<file path="src/rtl/id_ex_stage.sv">
// ID/EX pipeline stage: instruction decode, 32x32 register file with
// write-through bypass, and the registered EX-side operand/control bundle.
module id_ex_stage #(
    parameter int unsigned RF_DEPTH = 32
) (
    input  logic        clk,
    input  logic        rst_n,
    input  logic [31:0] instr,
    input  logic        instr_valid,
    input  logic        stall,
    input  logic        flush,
    input  logic        wb_en,
    input  logic [4:0]  wb_addr,
    input  logic [31:0] wb_data,
    output logic [31:0] a,
    output logic [31:0] b,
    output logic [1:0]  Alu_op,
    output logic [5:0]  funct,
    output logic [4:0]  dest,
    output logic        reg_write,
    output logic        mem_read,
    output logic        mem_write,
    output logic        branch,
    output logic        valid_out
);

    localparam int unsigned XLEN  = 32;
    localparam int unsigned RA_W  = 5;
    localparam int unsigned OP_W  = 6;
    localparam int unsigned IMM_W = 16;

    localparam logic [OP_W-1:0] OP_RTYPE = 6'b000000;
    localparam logic [OP_W-1:0] OP_LW    = 6'b100011;
    localparam logic [OP_W-1:0] OP_SW    = 6'b101011;
    localparam logic [OP_W-1:0] OP_BEQ   = 6'b000100;
    localparam logic [OP_W-1:0] OP_ADDI  = 6'b001000;
    localparam logic [5:0]      FN_ADD   = 6'b100000;
    localparam logic [5:0]      FN_SUB   = 6'b100010;

    typedef struct packed {
        logic [XLEN-1:0] a;
        logic [XLEN-1:0] b;
        logic [1:0]      alu_op;
        logic [5:0]      funct;
        logic [RA_W-1:0] dest;
        logic            reg_write;
        logic            mem_read;
        logic            mem_write;
        logic            branch;
        logic            valid;
    } ex_t;

    logic [XLEN-1:0] rf [RF_DEPTH];

    logic [OP_W-1:0] opcode_c;
    logic [RA_W-1:0] rs_c;
    logic [RA_W-1:0] rt_c;
    logic [XLEN-1:0] sext_c;
    logic [XLEN-1:0] rs_val_c;
    logic [XLEN-1:0] rt_val_c;
    ex_t             dec_c;
    ex_t             ex_q;

    assign opcode_c = instr[31:26];
    assign rs_c     = instr[25:21];
    assign rt_c     = instr[20:16];
    assign sext_c   = {{(XLEN-IMM_W){instr[15]}}, instr[15:0]};

    // Operand read; a same-cycle write-back to a source register wins over the array.
    always_comb begin : operand_read
        rs_val_c = rf[rs_c];
        rt_val_c = rf[rt_c];
        if (wb_en && (wb_addr != '0) && (wb_addr == rs_c)) rs_val_c = wb_data;
        if (wb_en && (wb_addr != '0) && (wb_addr == rt_c)) rt_val_c = wb_data;
    end

    // Decode; unknown opcodes and invalid slots fall through as an all-zero bubble.
    always_comb begin : decode
        dec_c = '0;
        if (instr_valid) begin
            case (opcode_c)
                OP_RTYPE: begin
                    dec_c.a         = rs_val_c;
                    dec_c.b         = rt_val_c;
                    dec_c.alu_op    = 2'b10;
                    dec_c.funct     = instr[5:0];
                    dec_c.dest      = instr[15:11];
                    dec_c.reg_write = 1'b1;
                    dec_c.valid     = 1'b1;
                end
                OP_LW, OP_SW: begin
                    dec_c.a         = rs_val_c;
                    dec_c.b         = sext_c;
                    dec_c.alu_op    = 2'b00;
                    dec_c.funct     = FN_ADD;
                    dec_c.dest      = rt_c;
                    dec_c.reg_write = (opcode_c == OP_LW);
                    dec_c.mem_read  = (opcode_c == OP_LW);
                    dec_c.mem_write = (opcode_c == OP_SW);
                    dec_c.valid     = 1'b1;
                end
                OP_BEQ: begin
                    dec_c.a      = rs_val_c;
                    dec_c.b      = rt_val_c;
                    dec_c.alu_op = 2'b01;
                    dec_c.funct  = FN_SUB;
                    dec_c.branch = 1'b1;
                    dec_c.valid  = 1'b1;
                end
                OP_ADDI: begin
                    dec_c.a         = rs_val_c;
                    dec_c.b         = sext_c;
                    dec_c.alu_op    = 2'b00;
                    dec_c.funct     = FN_ADD;
                    dec_c.dest      = rt_c;
                    dec_c.reg_write = 1'b1;
                    dec_c.valid     = 1'b1;
                end
                default: dec_c = '0;
            endcase
        end
    end

    // EX register: flush beats stall; stall holds the previous bundle.
    always_ff @(posedge clk or negedge rst_n) begin : ex_reg
        if (!rst_n) begin
            ex_q <= '0;
        end else if (flush) begin
            ex_q <= '0;
        end else if (!stall) begin
            ex_q <= dec_c;
        end
    end

    // Register file; location 0 is never written so it always reads zero.
    always_ff @(posedge clk or negedge rst_n) begin : reg_file
        if (!rst_n) begin
            for (int i = 0; i < int'(RF_DEPTH); i++) rf[i] <= '0;
        end else if (wb_en && (wb_addr != '0)) begin
            rf[wb_addr] <= wb_data;
        end
    end

    assign a         = ex_q.a;
    assign b         = ex_q.b;
    assign Alu_op    = ex_q.alu_op;
    assign funct     = ex_q.funct;
    assign dest      = ex_q.dest;
    assign reg_write = ex_q.reg_write;
    assign mem_read  = ex_q.mem_read;
    assign mem_write = ex_q.mem_write;
    assign branch    = ex_q.branch;
    assign valid_out = ex_q.valid;

endmodule

</file>
<file path="config.mk">
export PLATFORM = ihp-sg13g2
export DESIGN_NAME = id_ex_stage
export DESIGN_NICKNAME = d
export VERILOG_FILES = /design/src/rtl/id_ex_stage.sv
export SDC_FILE = /design/constraint.sdc
export NUM_CORES = 2
export LEC_CHECK = 0
export ABC_AREA = 1
export BUFFER_PORTS_ARGS = -buffer_cell sg13g2_buf_2
export CAP_MARGIN = 20
export CORE_MARGIN = 20
export CORE_UTILIZATION = 50
export CTS_CLUSTER_DIAMETER = 30
export DETAILED_ROUTE_END_ITERATION = 12
export PLACE_DENSITY_LB_ADDON = 0.1
export SYNTH_ARGS = -nofsm -noshare
export SYNTH_HDL_FRONTEND = slang
export SYNTH_SLANG_ARGS = --single-unit
</file>
<file path="constraint.sdc">
create_clock -name clk -period 2.4 [get_ports clk]
set_input_delay 0.24 -clock clk [delete_from_list [all_inputs] [get_ports clk]]
set_output_delay 0.24 -clock clk [all_outputs]
set_load 0.05 [all_outputs]
</file>
==> qor.txt <==
Outcome: finished, violations left
Failing checks: max-fanout violations
Clk_skew: 0.0145 ns
DR iter-0 viols: 5,123
Fraction of the mapped netlist area in simple logic gates: 0.218
Vias in the first global route: 63,719
Max-cap viol count: 0
Hold buffers post-CTS: 52
Worst Setup End Kind: flip-flop
Post-cts gate resize count: 0
Layout Area Growth over Synthesis: 21.0%
First-pass GRT wire length: 526 mm
Die W: 522 µm
H-tree levels: 6
Seq/Total Area, Yosys: 0.453
CTS tree: built
Syn_nets: 8,335
Max-fanout violation count: 2
Slew @ Worst Pin: 0.872 ns
Core Region: 229,000 µm²
Distinct cells, synth: 30
Hold Fails Final Rpt: 0
Post-route setup TNS: 0 ns
Endpoints failing setup: 0
Worst setup startpoint: instr[18]
Multi-input gate area: 48,600 µm²
Well Taps: 0
Num CTS Buffers: 403
FF/Latch Area: 52,600 µm²
Number of remaining DRC errors: 0
Leakage dissipation: 6600 nW
Post-synthesis xor/xnor area fraction: 0.00125
Crit path launch type: input port
Die height: 522 µm
Remaining global-route overflow: 0
Hold EP: b[9]$_DFFE_PN0P_
CTS root buffer: buf_16
Mux contribution to synthesized area: 0
DR WL Metal4: 24.5 mm
Crit path DAT: 2.31 ns
Mapped Area: 116,000 µm²
Critical path type: in -> reg
CTS Sinks: 1,073
WHS Path Cells: 3
HP Start: instr[9]
Minimum clock period: 1.99 ns
Initial antenna violation count: 12
HPWL Detailed: 286 mm
Ratio of cells with drive above 1 in the final layout: 0.117
Final worst slack: 0.413 ns
Top-area cell type share of the netlist area: 0.453
Drt pass-1 iters: 7
GP Congestion: 0.559
Largest family of logic cells by synthesized area: simple AND/OR/NAND/NOR gates
Slew margin rel.: 0.652
Avg Cell Area, Syn: 14.1 µm²
Slew Limit Fails: 0
Hold Path Class: in -> reg
Crit Path Max Fanout: 7
Routed WL: 372 mm
Reg2Reg Setup Slack: 0.94 ns
Fin crit share: 0.828
Post-CTS setup buffers: 0
Place WS: 0.0950 ns
Worst VDD drop: 20.1 mV
IO Count: 157
Worst Path Required: 2.72 ns
FF-to-FF End: b[16]$_DFFE_PN0P_
Row cnt: 126
Metal3 Wirelength: 191 mm
Layout Nets: 9,597
Pwr Density: 519 nW/µm²
ANT nets after route: 0
Die area: 272,000 µm²
Total global-route track usage: 0.171
Ys Warns: 1
Largest cells by area after synthesis: dfrbpq_1 (45%), o21ai_1 (12%), nand2_1 (11%)
CTS max path bufs: 4
#FFs+latches synth: 1,073
Fillers: 12,149
Area leader, netlist: dfrbpq_1
Max Clk Rate: 503 MHz
Worst-Skew Late Latency: 0.45 ns
CTS clk-pin slew, worst paths: 0.02 ns
Metal2 WL: 153 mm
FF-to-FF Start: rf[944]$_DFFE_PN0P_
RSZ-0062 raised after global routing: no
Compound-gate portion of the synthesized area: 0.200
Core Util, Final: 0.613
Via count: 66,269
Register-to-Register Path Depth: 10
Pin count of the biggest net entering global routing: 17
Routed len/inst: 38.1 µm
Initial Util: 0.507
Via density: 6.78
PortBufs: 156
Mapped Cells: 8,260
[flip-flops by register name, indices dropped and copies added, names as in the netlist]
name	flops
Alu_op	2
a	32
b	32
dest	5
funct	6
mem_read	1
mem_write	1
reg_write	1
rf	992
valid_out	1
[critical path: stages]
cell and delay, ns:
buf_2 0.09, buf_4 0.18, buf_2 0.19, nand2_1 0.33, buf_1 0.28, nor2b_1 0.09
nor3_1 0.06, nand2_1 0.06, nand2_1 0.06, nand2_1 0.05, nand3_1 0.15, nand3_1 0.07
nand2_1 0.19, buf_2 0.15, nand2_2 0.04, nand2_2 0.04, nand2_2 0.03
[synth_stat cells, drive strengths merged]
cell type  count
nand3        876
nand3b        14
a22oi         56
nor2b         26
nand2b       120
a21o           6
a221oi         5
nor2         221
buf          801
o21ai       1538
dfrbpq      1073
nor3          32
a21oi        895
nor4           1
xor2          10
inv          697
nand4          7
nand2       1882
[layer usage]
| metal | up-vias | global-route usage | part of all wire |
|---|---|---|---|
| Metal5 | - | 0.00319 | 0.0079 |
| Metal4 | 182 | 0.00800 | 0.066 |
| Metal3 | 3387 | 0.320 | 0.51 |
| Metal2 | 31707 | 0.354 | 0.41 |
| Metal1 | 30993 | - | - |
[worst max-delay path by stage]
| stage | endpoint | slack [ns] | depth (start not counted) |
|---|---|---|---|
| 6_report | b[26]$_DFFE_PN0P_ | 0.41 | 17 |
| 3_5_place_dp | a[27]$_DFFE_PN0P_ | 0.09 | 14 |
| 2_1_floorplan | b[12]$_DFFE_PN0P_ | 1.13 | 14 |
| 3_3_place_gp | a[29]$_DFFE_PN0P_ | 0.1 | 13 |
| 4_1_cts | a[27]$_DFFE_PN0P_ | 0.65 | 14 |
| 5_1_grt | a[18]$_DFFE_PN0P_ | 0.49 | 12 |
[power by group]
part | total, mW | internal (mW) | switching (mW)
clock network | 36.2 | 26.9 | 9.34
logic | 6.76 | 2.38 | 4.37
registers | 30.0 | 28.4 | 1.52
[cells by family (layout without fill, tap and decap cells)]
kind of cell | after synthesis | count (layout)
and+or+nand+nor | 3179 | 3179
DFF | 1073 | 1073
buffers and inverters | 1498 | 2997
AOI/OAI and AO/OA | 2500 | 2500
xor gates and xnor gates | 10 | 10
other | 0 | 10
[cell usage in the layout (no fill, tap or decap)]
| master | count |
|---|---|
| a21o_1 | 6 |
| a21oi_1 | 832 |
| a21oi_2 | 63 |
| a221oi_1 | 5 |
| a22oi_1 | 56 |
| antennanp | 10 |
| buf_1 | 1169 |
| buf_16 | 415 |
| buf_2 | 352 |
| buf_4 | 47 |
| buf_8 | 88 |
| dfrbpq_1 | 1073 |
| dlygate4sd3_1 | 52 |
| inv_1 | 759 |
| inv_16 | 2 |
| inv_2 | 90 |
| inv_4 | 18 |
| inv_8 | 5 |
| nand2_1 | 1826 |
| nand2_2 | 56 |
| nand2b_1 | 120 |
| nand3_1 | 876 |
| nand3b_1 | 14 |
| nand4_1 | 7 |
| nor2_1 | 215 |
| nor2_2 | 6 |
| nor2b_1 | 25 |
| nor2b_2 | 1 |
| nor3_1 | 32 |
| nor4_2 | 1 |
| o21ai_1 | 1538 |
| xor2_1 | 10 |
[stage by stage]
| step | cell area, µm² | power, mW | hold slack (ns) | instances |
|---|---|---|---|---|
| CTS | 140000 | 72.5 | 0.00321 | 9759 |
| global placement | 118000 | 36.3 | 0.277 | 9065 |
| finish | 141000 | 72.9 | 0.129 | 9769 |
| global route | 141000 | 74.6 | 0.0241 | 9767 |
| detailed placement | 118000 | 36.4 | 0.281 | 9065 |
| floorplan | 116000 | 34.0 | 0.267 | 8260 |
[final cells by class]
class	count	share of cell area
multi-input cells	5689	0.346
flip-flops and latches	1073	0.374
repair buffers	1658	0.100
inverters	697	0.0281
clock buffers	465	0.142
diodes	10	0.000387
clock inverters	177	0.00846
Note: power is estimated with default switching activity, not from simulation.
